<file path="config.mk">
export PLATFORM = asap7
export DESIGN_NAME = rat_ckpt_flat
export DESIGN_NICKNAME = d
export VERILOG_FILES = /design/src/rtl/rat_ckpt_if.sv /design/src/rtl/rat_ckpt.sv /design/src/flat_wrapper.sv
export SDC_FILE = /design/constraint.sdc
export NUM_CORES = 1
export LEC_CHECK = 0
export ABC_AREA = 1
export BUFFER_PORTS_ARGS = -buffer_cell BUFx4_ASAP7_75t_R
export CORE_MARGIN = 0.75
export CORE_UTILIZATION = 40
export CORNER = WC
export DETAILED_ROUTE_END_ITERATION = 16
export GPL_ROUTABILITY_DRIVEN = 0
export HOLD_SLACK_MARGIN = 10.0
export PLACE_DENSITY = 0.62
export SKIP_CTS_REPAIR_TIMING = 1
export SLEW_MARGIN = 20
export SYNTH_ARGS = -nofsm -noshare
export SYNTH_HDL_FRONTEND = slang
export SYNTH_SLANG_ARGS = --single-unit
</file>
<file path="constraint.sdc">
# times in ps, capacitances in fF
create_clock -name clk -period 1690 [get_ports clk]
set_input_delay 253.5 -clock clk [delete_from_list [all_inputs] [get_ports clk]]
set_output_delay 253.5 -clock clk [all_outputs]
set_load 0.5 [all_outputs]
</file>
<file path="src/rtl/rat_ckpt_if.sv">
// Bus bundle for the checkpointed register alias table: rename, wakeup and
// checkpoint-control strobes in, current map and checkpoint status out.
interface rat_ckpt_if #(
    parameter int NUM_LRS    = 10,
    parameter int ADDR_WIDTH = 5,
    parameter int NUM_RENAME = 2,
    parameter int NUM_WB     = 2,
    parameter int NUM_CKPT   = 4
);
    localparam int LR_W = $clog2(NUM_LRS);
    localparam int CP_W = $clog2(NUM_CKPT);

    logic [NUM_RENAME-1:0]            rename_valid;
    logic [NUM_RENAME*LR_W-1:0]       rename_lr;
    logic [NUM_RENAME*ADDR_WIDTH-1:0] rename_pr;
    logic [NUM_WB-1:0]                wb_valid;
    logic [NUM_WB*ADDR_WIDTH-1:0]     wb_pr;
    logic                             ckpt_take;
    logic                             ckpt_release;
    logic                             restore_valid;
    logic [CP_W-1:0]                  restore_id;
    logic [NUM_LRS*ADDR_WIDTH-1:0]    assignments;
    logic [NUM_LRS-1:0]               done_flags;
    logic [CP_W-1:0]                  ckpt_id;
    logic                             ckpt_full;
    logic [CP_W:0]                    ckpt_count;

    modport slave (
        input  rename_valid, rename_lr, rename_pr, wb_valid, wb_pr,
        input  ckpt_take, ckpt_release, restore_valid, restore_id,
        output assignments, done_flags, ckpt_id, ckpt_full, ckpt_count
    );

    modport master (
        output rename_valid, rename_lr, rename_pr, wb_valid, wb_pr,
        output ckpt_take, ckpt_release, restore_valid, restore_id,
        input  assignments, done_flags, ckpt_id, ckpt_full, ckpt_count
    );
endinterface

</file>
<file path="src/rtl/rat_ckpt.sv">
// Multi-port register alias table with a circular stack of branch checkpoints
// that can be restored in a single cycle on a mispredict.
module rat_ckpt #(
    parameter int NUM_LRS    = 10,
    parameter int ADDR_WIDTH = 5,
    parameter int NUM_RENAME = 2,
    parameter int NUM_WB     = 2,
    parameter int NUM_CKPT   = 4
) (
    input logic         clk,
    input logic         rst,
    rat_ckpt_if.slave   bus
);
    localparam int LR_W = $clog2(NUM_LRS);
    localparam int CP_W = $clog2(NUM_CKPT);

    typedef logic [ADDR_WIDTH-1:0] tag_t;

    // Handshake: every input is a single-cycle strobe with no ready/backpressure;
    // it is accepted on the clock edge where it is high, and silently dropped
    // when illegal (take while full, release while empty, restore out of range).

    tag_t               map_q [NUM_LRS];
    tag_t               map_n [NUM_LRS];
    logic [NUM_LRS-1:0] done_q, done_n;

    tag_t               snap_map    [NUM_CKPT][NUM_LRS];
    logic [NUM_LRS-1:0] snap_done   [NUM_CKPT];
    logic [NUM_LRS-1:0] snap_done_n [NUM_CKPT];

    logic [CP_W-1:0] head_q, head_n, tail_q, tail_n, rs_off;
    logic [CP_W:0]   count_q, count_n;
    logic            full, restore_ok, take_ok, rel_ok;

    function automatic logic wb_hit(input tag_t t,
                                    input logic [NUM_WB-1:0] v,
                                    input logic [NUM_WB*ADDR_WIDTH-1:0] prs);
        logic hit;
        hit = 1'b0;
        for (int k = 0; k < NUM_WB; k++) begin
            if (v[k] && (prs[k*ADDR_WIDTH +: ADDR_WIDTH] == t)) hit = 1'b1;
        end
        return hit;
    endfunction

    always_comb begin
        full       = (count_q == (CP_W+1)'(NUM_CKPT));
        rel_ok     = bus.ckpt_release && (count_q != '0);
        rs_off     = bus.restore_id - head_q;
        // Offset from head below count means the slot is live, which also covers the full case.
        restore_ok = bus.restore_valid && ({1'b0, rs_off} < count_q);
        take_ok    = bus.ckpt_take && !full && !restore_ok;

        for (int s = 0; s < NUM_CKPT; s++) begin
            for (int i = 0; i < NUM_LRS; i++) begin
                snap_done_n[s][i] = snap_done[s][i] | wb_hit(snap_map[s][i], bus.wb_valid, bus.wb_pr);
            end
        end

        map_n  = map_q;
        done_n = done_q;
        if (restore_ok) begin
            map_n  = snap_map[bus.restore_id];
            done_n = snap_done_n[bus.restore_id];
        end else begin
            for (int i = 0; i < NUM_LRS; i++) begin
                done_n[i] = done_q[i] | wb_hit(map_q[i], bus.wb_valid, bus.wb_pr);
            end
            // Ascending port order so a later port wins; out-of-range LRs never match.
            for (int k = 0; k < NUM_RENAME; k++) begin
                for (int i = 0; i < NUM_LRS; i++) begin
                    if (bus.rename_valid[k] && (bus.rename_lr[k*LR_W +: LR_W] == LR_W'(i))) begin
                        map_n[i]  = bus.rename_pr[k*ADDR_WIDTH +: ADDR_WIDTH];
                        done_n[i] = 1'b0;
                    end
                end
            end
        end

        head_n = head_q + CP_W'(rel_ok);
        if (restore_ok) begin
            tail_n  = bus.restore_id;
            count_n = {1'b0, bus.restore_id - head_n};
        end else begin
            tail_n  = tail_q + CP_W'(take_ok);
            count_n = count_q + (CP_W+1)'(take_ok) - (CP_W+1)'(rel_ok);
        end
    end

    always_ff @(posedge clk) begin
        if (!rst) begin
            for (int i = 0; i < NUM_LRS; i++) map_q[i] <= ADDR_WIDTH'(i + 2);
            done_q  <= '1;
            head_q  <= '0;
            tail_q  <= '0;
            count_q <= '0;
        end else begin
            map_q   <= map_n;
            done_q  <= done_n;
            head_q  <= head_n;
            tail_q  <= tail_n;
            count_q <= count_n;
        end
    end

    // Snapshot storage needs no reset; stale slots are never restorable.
    always_ff @(posedge clk) begin
        for (int s = 0; s < NUM_CKPT; s++) begin
            if (take_ok && (tail_q == CP_W'(s))) begin
                snap_map[s]  <= map_n;
                snap_done[s] <= done_n;
            end else begin
                snap_done[s] <= snap_done_n[s];
            end
        end
    end

    always_comb begin
        bus.assignments = '0;
        for (int i = 0; i < NUM_LRS; i++) begin
            bus.assignments[i*ADDR_WIDTH +: ADDR_WIDTH] = map_q[i];
        end
    end

    assign bus.done_flags = done_q;
    assign bus.ckpt_id    = tail_q;
    assign bus.ckpt_full  = full;
    assign bus.ckpt_count = count_q;
endmodule

</file>
<file path="src/flat_wrapper.sv">
// flat-port wrapper written by rule: the top's interface ports become plain ports
module rat_ckpt_flat 
#(
    parameter int NUM_LRS    = 10,
    parameter int ADDR_WIDTH = 5,
    parameter int NUM_RENAME = 2,
    parameter int NUM_WB     = 2,
    parameter int NUM_CKPT   = 4
)
  (clk, rst, bus_rename_valid, bus_rename_lr, bus_rename_pr, bus_wb_valid, bus_wb_pr, bus_ckpt_take, bus_ckpt_release, bus_restore_valid, bus_restore_id, bus_assignments, bus_done_flags, bus_ckpt_id, bus_ckpt_full, bus_ckpt_count);
  rat_ckpt_if #(.NUM_LRS(NUM_LRS), .ADDR_WIDTH(ADDR_WIDTH), .NUM_RENAME(NUM_RENAME), .NUM_WB(NUM_WB), .NUM_CKPT(NUM_CKPT)) bus_i ();
  input logic clk;
  input logic rst;
  input wire logic [$bits(bus_i.rename_valid)-1:0] bus_rename_valid;
  input wire logic [$bits(bus_i.rename_lr)-1:0] bus_rename_lr;
  input wire logic [$bits(bus_i.rename_pr)-1:0] bus_rename_pr;
  input wire logic [$bits(bus_i.wb_valid)-1:0] bus_wb_valid;
  input wire logic [$bits(bus_i.wb_pr)-1:0] bus_wb_pr;
  input wire logic [$bits(bus_i.ckpt_take)-1:0] bus_ckpt_take;
  input wire logic [$bits(bus_i.ckpt_release)-1:0] bus_ckpt_release;
  input wire logic [$bits(bus_i.restore_valid)-1:0] bus_restore_valid;
  input wire logic [$bits(bus_i.restore_id)-1:0] bus_restore_id;
  output wire logic [$bits(bus_i.assignments)-1:0] bus_assignments;
  output wire logic [$bits(bus_i.done_flags)-1:0] bus_done_flags;
  output wire logic [$bits(bus_i.ckpt_id)-1:0] bus_ckpt_id;
  output wire logic [$bits(bus_i.ckpt_full)-1:0] bus_ckpt_full;
  output wire logic [$bits(bus_i.ckpt_count)-1:0] bus_ckpt_count;
  assign bus_i.rename_valid = bus_rename_valid;
  assign bus_i.rename_lr = bus_rename_lr;
  assign bus_i.rename_pr = bus_rename_pr;
  assign bus_i.wb_valid = bus_wb_valid;
  assign bus_i.wb_pr = bus_wb_pr;
  assign bus_i.ckpt_take = bus_ckpt_take;
  assign bus_i.ckpt_release = bus_ckpt_release;
  assign bus_i.restore_valid = bus_restore_valid;
  assign bus_i.restore_id = bus_restore_id;
  assign bus_assignments = bus_i.assignments;
  assign bus_done_flags = bus_i.done_flags;
  assign bus_ckpt_id = bus_i.ckpt_id;
  assign bus_ckpt_full = bus_i.ckpt_full;
  assign bus_ckpt_count = bus_i.ckpt_count;
  rat_ckpt #(.NUM_LRS(NUM_LRS), .ADDR_WIDTH(ADDR_WIDTH), .NUM_RENAME(NUM_RENAME), .NUM_WB(NUM_WB), .NUM_CKPT(NUM_CKPT)) u_core (.clk(clk), .rst(rst), .bus(bus_i));
endmodule
</file>
==> results of run 1 <==
-- power groups by stage --
stage / clock network (mW) / logic, mW / registers [mW]
after floorplan: 0 / 0.520 / 0.382
final: 0.145 / 0.584 / 0.397
after detailed placement: 0 / 0.580 / 0.403
after global routing: 0.151 / 0.606 / 0.402
after CTS: 0.145 / 0.582 / 0.396
after global placement: 0 / 0.574 / 0.401
-- routing by layer --
metal | share of wire (%) | routed length (um) | vias up
M7 | 0 | 0 | -
M6 | 0.0098 | 1 | 0
M5 | 3.1 | 316 | 4
M4 | 8.5 | 865 | 212
M3 | 53 | 5430 | 1654
M2 | 35 | 3550 | 14300
M1 | - | - | 8815
-- area by class of cell --
cell class	count	share of cell area, %
Clock buffer	31	2.25
Clock inverter	4	0.160
Inverter	113	1.43
Multi-Input combinational cell	2084	65.6
Sequential cell	307	24.6
Tap cell	273	2.19
Timing Repair Buffer	140	3.79
-- cells by family (layout without fill, tap and decap cells) --
group,Yosys count,count (layout),synth area share [%]
DFF,307,307,25.6
xor gates and xnor gates,507,507,23.3
AOI/OAI and AO/OA,828,828,24.8
buffers and inverters,322,288,6.08
adders and majority gates,2,2,0.0751
and+or+nand+nor,747,747,20.1
-- stage by stage --
step	setup WS (ps)	total power [mW]	std cells
after floorplan	931	0.902	2713
after global placement	609	0.975	2915
after detailed placement	608	0.983	2917
after CTS	735	1.12	2952
after global routing	697	1.16	2952
final	719	1.13	2952
-- critical path: stages --
cell and delay (ps):
BUFx4 104, OR2x2 67, NAND2x1 18, OAI21x1 15, AOI21x1 39, OAI21x1 95, NOR2x2 104, INVx3 121
BUFx2 142, OAI21x1 50, OAI21x1 18
-- worst max path at each step --
stage | from | endpoint | slack (ps) | cells past startpoint
floorplan | bus_restore_id[1] | u_core.snap_map[3][43] | 931 | 11
global placement | bus_restore_id[0] | u_core.snap_done[0][0] | 609 | 11
detailed placement | bus_restore_id[0] | u_core.snap_done[0][0] | 608 | 11
CTS | bus_restore_id[0] | u_core.snap_done[0][0] | 735 | 11
global route | bus_restore_id[0] | u_core.snap_done[0][0] | 697 | 11
finish | bus_restore_id[0] | u_core.snap_done[0][0] | 719 | 11
-- placed cells by master (no fill, tap or decap), types with 46 or more instances in the layout --
| cell | netlist | layout |
|---|---|---|
| AND3x1 | 82 | 82 |
| AOI21x1 | 197 | 197 |
| BUFx4 | 0 | 104 |
| INVx1 | 109 | 103 |
| NOR2x1 | 225 | 225 |
| NAND3x1 | 46 | 46 |
| OAI21x1 | 202 | 202 |
| AND2x2 | 196 | 196 |
| AO21x1 | 369 | 369 |
| NAND2x1 | 131 | 131 |
| XNOR2x2 | 228 | 228 |
| XOR2x2 | 279 | 279 |
| DFFHQNx1 | 307 | 306 |
-- state kept, by name, indices dropped and copies added, names as in the netlist --
signal	cells
u_core.bus.ckpt_id	2
u_core.snap_done	40
u_core.bus.assignments	50
u_core.bus.done_flags	10
u_core.bus.ckpt_count	3
u_core.head_q	2
u_core.snap_map	200
==> impl_metrics.json, run 1 <==
{
  "tritoncts_clock_tree": "built",
  "core_area_um2": 869,
  "power_frac_clock_pct": 12.9,
  "dr_total_vias": 25000,
  "average_instance_area_after_synthesis_um2": 0.129,
  "critical_path_end_type": "register",
  "syn_to_final_growth_pct": 4.15,
  "timing.max_slew.rel_slack_pct": 21.6,
  "hold_path_startpoint": "u_core.snap_done[2][1]",
  "root_buffer": "BUFx8",
  "p_int_mw": 0.705,
  "fin_hold_ws_ps": 106,
  "grt_usage_pct": 12.4,
  "hpwlAfterDp_mm": 6.75,
  "finalMaxSlewViolations": 0,
  "drt.antenna.violating_nets": 0,
  "post_synth_instance_area_um2": 350,
  "numCtsBuffers": 20,
  "global_route.overflow_total": 0,
  "die-area_um2": 965,
  "drive_gt1_share_pct": 35.3,
  "setup.worst_path.class": "in2reg",
  "synth_cells": 2713,
  "synth_sequential_area_ratio_pct": 25.6,
  "worst-path-max-fanout": 51,
  "p_seq_share_pct": 35.3,
  "totalWireLength_mm": 10.2,
  "clkTransAtPathRegs_ps": 22,
  "grt_pass1_wl_mm": 14.4,
  "groute.layer.m4.usage_pct": 1.58,
  "synth_top_cells_by_count": "AO21x1, DFFHQNx1, XOR2x2, XNOR2x2, NOR2x1",
  "yosysUniqueCellTypes": 30,
  "power.density_cell_area_nw_per_um2": 3090,
  "period_share_pct": 57.5,
  "worst-slew-pin-transition_ps": 251,
  "place_area_um2": 355,
  "period_minus_slack_ps": 971,
  "synth_top_area_share_pct": 25.6,
  "boundary_pin_count": 105,
  "r2r_slack_ps": 841,
  "number_of_setup_violations_in_the_final_report": 0,
  "num_rows": 109,
  "synth-warning-count": 1,
  "grt_setup_unrepaired": "no",
  "reg2regPathDepth": 10,
  "antenna_cells_inserted": 0,
  "detailedRoute.firstPassIterationCount": 4,
  "regToRegEndpoint": "u_core.snap_done[0][0]",
  "cts_buffer_depth": 3,
  "layout.nets": 2705,
  "min_path_type": "reg2reg",
  "worst-endpoint-arrival_ps": 1066,
  "combinationalPowerShare_pct": 51.8,
  "floorplan.initialDensity_pct": 40.2,
  "htree_levels": 1,
  "worstPathRequired_ps": 1785,
  "synth.net_count": 2752,
  "die_height_um": 31.1,
  "via_cell_ratio": 8.46,
  "finalHoldViolCount": 0,
  "post-synth-top-area-cell": "DFFHQNx1",
  "stdcell_area_um2": 364,
  "floorplan.die.width_um": 31.1,
  "grt_util_m2_pct": 27.2,
  "layout_utilization_pct": 41.9,
  "wire_per_inst_um": 3.44,
  "synth_seq_cells": 307,
  "peak_supply_drop_uv": 944,
  "whs_endpoint": "u_core.snap_done[2][1]",
  "finalSetupTns_ps": 0,
  "route.detailed.drc": 0,
  "grt_m3_usage_pct": 28.1,
  "cp-start-kind": "primary input",
  "grt_max_degree": 70,
  "switching_power_mw": 0.417,
  "final.fill_count": 4147,
  "multiInputGateArea_um2": 239,
  "hold_depth": 3,
  "yosys.cell_count.top_type": "AO21x1",
  "clock.fmax_mhz": 1030,
  "initialDrtViolationCount": 460,
  "largest_clock_skew_in_the_final_design_ps": 12.7,
  "regArea_um2": 89.5,
  "netlist_top_cells_area": "DFFHQNx1, XOR2x2, XNOR2x2",
  "r2r_start": "u_core.head_q[1]",
  "total_of_buffers_placed_on_input_and_output_ports": 104,
  "leakagePower_nw": 4190,
  "timing.max_cap.violations": 0,
  "netSwitchingFraction_pct": 37.1,
  "grt_pass1_vias": 22300,
  "ys_dominant_reg_cell": "DFFHQNx1",
  "numClockSinks": 307,
  "grt_most_used_layer": "M3",
  "clkLatencyLatePin_ps": 131,
  "status": "complete, no violations",
  "synth-async-reset-ratio_pct": 0
}
(Power assumes the default switching activity.)
==> inputs of run 2 (changes only) <==
==> constraint.sdc (replaced) <==
# times in ps, capacitances in fF
create_clock -name clk -period 970 [get_ports clk]
set_input_delay 145.5 -clock clk [delete_from_list [all_inputs] [get_ports clk]]
set_output_delay 145.5 -clock clk [all_outputs]
set_load 0.5 [all_outputs]
==> run 2 against run 1 <==
Net effect:
- final cell count increased by 0.10%
- design area increased by 0.28%
- flip-flop and latch count unchanged
- register-to-register slack got worse by 540 ps
- die area unchanged
- first-iteration DRC count decreased by 15%
- setup slack got worse by 420 ps
- routed wire length decreased by 2.5%
- sequential power increased by 72%
- power increased by 74%
- global-route usage decreased by 0.26 points
==> impl_metrics.json, run 2 (synthesized netlist as in run 1, its figures left out) <==
{
  "status": "complete, no violations",
  "grt_pass1_vias": 22300,
  "slowest_delay_ps": 97,
  "largest_clock_skew_in_the_final_design_ps": 12.8,
  "hpwlAfterDp_mm": 6.62,
  "slowest_stage": "DFFHQNx1",
  "worstPathRequired_ps": 1066,
  "timing.max_cap.violations": 0,
  "fin_hold_ws_ps": 64.8,
  "grt_max_degree": 80,
  "finalMaxSlewViolations": 0,
  "critical_path_end_type": "register",
  "detailedRoute.firstPassIterationCount": 5,
  "grt_setup_unrepaired": "no",
  "multiInputGateArea_um2": 239,
  "worst-slew-pin-transition_ps": 263,
  "grt_pass1_wl_mm": 14.1,
  "numClockSinks": 307,
  "hold_path_startpoint": "bus_ckpt_release",
  "cp-start-kind": "register",
  "reg2regPathDepth": 9,
  "root_buffer": "BUFx8",
  "wire_per_inst_um": 3.35,
  "timing.max_slew.rel_slack_pct": 17.9,
  "clkLatencyLatePin_ps": 132,
  "core_area_um2": 869,
  "syn_to_final_growth_pct": 4.44,
  "regArea_um2": 89.5,
  "layout.cells.most_common_list": "AO21x1, DFFHQNx1, XOR2x2",
  "regMostFlops": "u_core.snap_map",
  "number_of_setup_violations_in_the_final_report": 0,
  "regToRegEndpoint": "u_core.snap_map[3][42]",
  "floorplan.initialDensity_pct": 40.2,
  "via_cell_ratio": 8.32,
  "r2r_start": "u_core.head_q[1]",
  "setup.worst_path.class": "reg2reg",
  "drt.antenna.violating_nets": 0,
  "most_common_cell_after_layout_fill_and_taps_aside": "AO21x1",
  "grt_usage_pct": 12.1,
  "dr_total_vias": 24600,
  "boundary_pin_count": 105,
  "final.fill_count": 4173,
  "clkTransAtPathRegs_ps": 24,
  "tritoncts_clock_tree": "built",
  "cts_buffer_depth": 3,
  "die-area_um2": 965,
  "global_route.overflow_total": 0,
  "totalWireLength_mm": 9.90,
  "min_path_type": "in2reg",
  "power.density_cell_area_nw_per_um2": 5350,
  "setup_slack_ps": 299,
  "largest_reg_flops": 200,
  "antenna_cells_inserted": 0,
  "layout.nets": 2708,
  "worst-endpoint-arrival_ps": 767,
  "floorplan.die.width_um": 31.1,
  "numCtsBuffers": 20,
  "pre_cts_ws_ps": 185,
  "period_minus_slack_ps": 671,
  "finalSetupTns_ps": 0,
  "finalHoldViolCount": 0,
  "num_rows": 109,
  "worst-path-max-fanout": 79,
  "die_height_um": 31.1,
  "path_cells": "XOR2x2 -> NAND2x1 -> NAND2x1 -> AOI21x1 -> OAI21x1 -> NOR2x2 -> BUFx5 -> AO21x1 -> OAI21x1",
  "total_of_buffers_placed_on_input_and_output_ports": 104,
  "hold_depth": 3,
  "peak_supply_drop_uv": 1860,
  "initialDrtViolationCount": 389,
  "whs_endpoint": "u_core.bus.ckpt_count[2]",
  "clock.fmax_mhz": 1490,
  "period_share_pct": 69.2,
  "drive_gt1_share_pct": 35.3,
  "leakagePower_nw": 4220,
  "route.detailed.drc": 0,
  "htree_levels": 1,
  "r2r_slack_ps": 299
}
-- run 2: changes by cell type in the layout (fill, tap and decap cells not counted) --
cell          delta
BUFx2           -11
BUFx5            +9
BUFx6f           +5
BUFx4f           -3
BUFx10           -2
BUFx3            +2
BUFx12           +1
BUFx12f          +1
CKINVDCx8        -1
CKINVDCx9p33     +1
INVx3            +1
INVx5            +1
INVx6            -1
-- run 2: per-stage QoR --
stage,power (mW),cells,util [%],cell area [um2]
4_1_cts,1.95,2955,42.0,365
2_1_floorplan,1.57,2713,-,350
5_1_grt,2.01,2955,42.0,365
3_3_place_gp,1.69,2918,40.9,356
6_report,1.95,2955,42.0,365
3_5_place_dp,1.71,2920,41.0,356
-- run 2: final cells by class --
type	count	share of cell area (%)
Multi-Input combinational cell	2084	65.4
Sequential cell	307	24.5
Timing Repair Buffer	143	4.11
Tap cell	273	2.18
Clock buffer	30	2.15
Inverter	113	1.43
Clock inverter	5	0.200
-- run 2: critical path, delay by kind of cell (launching register included) --
family,cells,cell delay (ps)
compound gates,4,215
simple gates,3,103
flops,1,97
buf+inv,1,93
xor+xnor,1,76
-- run 2: power breakdown --
group | total [mW] | switching [mW] | internal, mW
combinational | 1.02 | 0.460 | 0.558
sequential | 0.682 | 0.150 | 0.531
clock | 0.251 | 0.116 | 0.135
total | 1.95 | 0.726 | 1.22
-- run 2: metal layers --
metal	GRT usage [%]	routed length [um]
M7	0	0
M6	0	0
M5	2.37	325
M4	1.59	804
M3	27.6	5290
M2	26.6	3480
-- run 2: worst max-delay path by stage --
stage,startpoint,end,slack (ps)
final,u_core.head_q[1],u_core.snap_map[3][42],299
after global routing,u_core.head_q[1],u_core.snap_map[1][41],279
after CTS,u_core.head_q[1],u_core.snap_map[0][13],309
after detailed placement,bus_restore_id[1],u_core.snap_done[0][3],185
after global placement,bus_restore_id[1],u_core.snap_done[0][9],147
after floorplan,bus_restore_id[1],u_core.snap_map[3][43],319
==> inputs of run 3 (changes only) <==
--- a/config.mk
+++ b/config.mk
@@ -5,7 +5,7 @@
 export SDC_FILE = /design/constraint.sdc
 export NUM_CORES = 1
 export LEC_CHECK = 0
-export ABC_AREA = 1
+export ABC_AREA = 0
 export BUFFER_PORTS_ARGS = -buffer_cell BUFx4_ASAP7_75t_R
 export CORE_MARGIN = 0.75
 export CORE_UTILIZATION = 40
@@ -13,7 +13,7 @@
 export DETAILED_ROUTE_END_ITERATION = 16
 export GPL_ROUTABILITY_DRIVEN = 0
 export HOLD_SLACK_MARGIN = 10.0
-export PLACE_DENSITY = 0.62
+export PLACE_DENSITY = 0.64
 export SKIP_CTS_REPAIR_TIMING = 1
 export SLEW_MARGIN = 20
 export SYNTH_ARGS = -nofsm -noshare
==> constraint.sdc (replaced) <==
# times in ps, capacitances in fF
create_clock -name clk -period 570 [get_ports clk]
set_input_delay 85.5 -clock clk [delete_from_list [all_inputs] [get_ports clk]]
set_output_delay 85.5 -clock clk [all_outputs]
set_load 0.5 [all_outputs]
==> run 3 against run 2 <==
Net effect:
- power grew 42%
- synthesized cell count fell by 0.55%
- sequential power rose by 61%
- largest power group unchanged
==> impl_metrics.json, run 3 <==
{
  "grt_pass1_wl_mm": 14.6,
  "power.density_cell_area_nw_per_um2": 7620,
  "post_synth_instance_area_um2": 338,
  "timing.max_cap.violations": 0,
  "dp_cells": 3015,
  "yosys.cell_count.top_type": "AO21x1",
  "synth_top_cells_by_count": "AO21x1, DFFHQNx1, INVx1, XNOR2x2, AND2x2",
  "path_depth": 9,
  "most_common_cell_after_layout_fill_and_taps_aside": "AO21x1",
  "synth_top_area_share_pct": 26.5,
  "setup.worst_path.class": "reg2reg",
  "largest_reg_flops": 200,
  "route.m4.wl_mm": 1.41,
  "synth_cells": 2698,
  "path_delay_family": "buffers and inverters",
  "peak_supply_drop_uv": 2920,
  "largest_clock_skew_in_the_final_design_ps": 13.0,
  "slowest_delay_ps": 89,
  "m3WireLength_mm": 5.05,
  "global_route.overflow_total": 0,
  "grt_setup_unrepaired": "no",
  "number_of_setup_violations_in_the_final_report": 0,
  "average_instance_area_after_synthesis_um2": 0.125,
  "r2r_slack_ps": 39,
  "worstSetupStartpoint": "u_core.head_q[1]",
  "boundary_pin_count": 105,
  "leakagePower_nw": 4430,
  "worst-endpoint-arrival_ps": 638,
  "finalHoldViolCount": 0,
  "initialDrtViolationCount": 694,
  "clkLatencyLatePin_ps": 136,
  "synth_sequential_area_ratio_pct": 26.5,
  "setup_slack_ps": 39.4,
  "critical_path_end_type": "register",
  "reg2regPathDepth": 9,
  "r2r_start": "u_core.head_q[1]",
  "root_buffer": "BUFx8",
  "antenna_cells_inserted": 0,
  "worst-slew-pin-transition_ps": 233,
  "drt.antenna.violating_nets": 0,
  "ys_dominant_reg_cell": "DFFHQNx1",
  "pre_cts_ws_ps": 26.1,
  "wire_per_inst_um": 3.42,
  "detailedRoute.firstPassIterationCount": 6,
  "regMostFlops": "u_core.snap_map",
  "netlist_top_cells_area": "DFFHQNx1, XNOR2x2, XOR2x2",
  "route.detailed.drc": 0,
  "timing.critical_path.to": "u_core.snap_done[2][2]",
  "finalMaxSlewViolations": 0,
  "numCtsBuffers": 21,
  "core_area_um2": 839,
  "worstPathRequired_ps": 678,
  "grt_max_degree": 66,
  "synth_seq_cells": 307,
  "num_rows": 107,
  "dr_total_vias": 26600,
  "clkTransAtPathRegs_ps": 24,
  "numClockSinks": 307,
  "wl_m2_mm": 3.72,
  "final_cells": 3053,
  "grt_pass1_vias": 22900,
  "floorplan.initialDensity_pct": 40.3,
  "period_share_pct": 93.1,
  "synth-warning-count": 1,
  "layout.nets": 2809,
  "regToRegEndpoint": "u_core.snap_done[2][2]",
  "hpwlAfterDp_mm": 7.60,
  "grt_usage_pct": 13.0,
  "path_cells": "XNOR2x2 -> AND2x2 -> NOR3x2 -> BUFx2 -> AOI21x1 -> BUFx6f -> BUFx6f -> AOI21x1 -> AO21x1",
  "via_cell_ratio": 8.72,
  "synth-async-reset-ratio_pct": 0,
  "die-area_um2": 935,
  "totalWireLength_mm": 10.4,
  "timing.max_slew.rel_slack_pct": 27.3,
  "min_path_type": "in2reg",
  "period_minus_slack_ps": 531,
  "cp-start-kind": "register",
  "slowest_stage": "DFFHQNx1",
  "synth.net_count": 2737,
  "cts_buffer_depth": 3,
  "clock.fmax_mhz": 1880,
  "layout.cells.most_common_list": "AO21x1, DFFHQNx1, INVx1",
  "post-synth-top-area-cell": "DFFHQNx1",
  "finalSetupTns_ps": 0,
  "die_height_um": 30.6,
  "syn_to_final_growth_pct": 7.47,
  "yosysUniqueCellTypes": 45,
  "worst-path-max-fanout": 23,
  "tritoncts_clock_tree": "built",
  "htree_levels": 1,
  "floorplan.die.width_um": 30.6,
  "total_of_buffers_placed_on_input_and_output_ports": 104,
  "status": "complete, no violations",
  "critPathBufInv": 3,
  "drive_gt1_share_pct": 45.4
}
==> run 3: cells by family (layout without fill, tap and decap cells) <==
| kind of cell | after synthesis | count (layout) | synth area share [%] |
|---|---|---|---|
| AOI/OAI and AO/OA | 755 | 755 | 24.8 |
| xor gates and xnor gates | 394 | 394 | 18.7 |
| adders and majority gates | 2 | 2 | 0.0776 |
| buffers and inverters | 444 | 531 | 8.33 |
| DFF | 307 | 307 | 26.5 |
| and+or+nand+nor | 796 | 796 | 21.7 |
==> run 3: worst reg2reg max path, stage delays in order (launching register included) <==
cell      delay [ps]
DFFHQNx1          89
XNOR2x2           79
AND2x2            49
NOR3x2            33
BUFx2             62
AOI21x1           29
BUFx6f            47
BUFx6f            60
AOI21x1           29
AO21x1            27
==> run 3: worst min path at each step <==
| stage | endpoint | startpoint | slack, ps | cells past startpoint |
|---|---|---|---|---|
| after global routing | u_core.bus.ckpt_count[2] | bus_ckpt_release | 15 | 3 |
| after detailed placement | u_core.bus.ckpt_id[1] | u_core.bus.ckpt_id[1] | 115 | 2 |
| after global placement | u_core.bus.ckpt_id[1] | u_core.bus.ckpt_id[1] | 113 | 2 |
| final | u_core.bus.ckpt_count[2] | bus_ckpt_release | 16 | 3 |
| after CTS | u_core.bus.ckpt_count[2] | bus_ckpt_release | 11 | 3 |
| after floorplan | u_core.bus.ckpt_count[2] | u_core.bus.ckpt_count[2] | 111 | 2 |
==> run 3: cell type report <==
cell class                 count  area [um2]
timing repair buffer         269        26.9
fill                        3992         476
sequential                   307        89.5
tap                          268        7.81
clock inverter                 7       0.919
multi-input combinational   1947         221
clock buffer                  31        7.96
inverter                     224        9.87
==> run 3: metal layers <==
layer / global-route usage (%) / vias to the layer above / share of wire [%]
M1: - / 9383 / -
M2: 30.5 / 14800 / 36
M3: 26.8 / 2253 / 48
M4: 3.33 / 209 / 14
M5: 2.05 / 2 / 2.3
M6: 0 / 0 / 0
M7: 0 / - / 0
==> run 3: report_power, final <==
part           switching, mW  internal, mW
sequential             0.249         0.851
clock                  0.199         0.234
combinational          0.449         0.785
==> run 3: stage by stage <==
step | cell area (um2) | power [mW] | utilization, % | hold WS, ps
finish | 364 | 2.77 | 43.3 | 16.0
floorplan | 338 | 2.16 | - | 111
global route | 364 | 2.85 | 43.3 | 15.0
CTS | 364 | 2.76 | 43.3 | 11.4
detailed placement | 355 | 2.34 | 42.3 | 115
global placement | 355 | 2.32 | 42.3 | 113
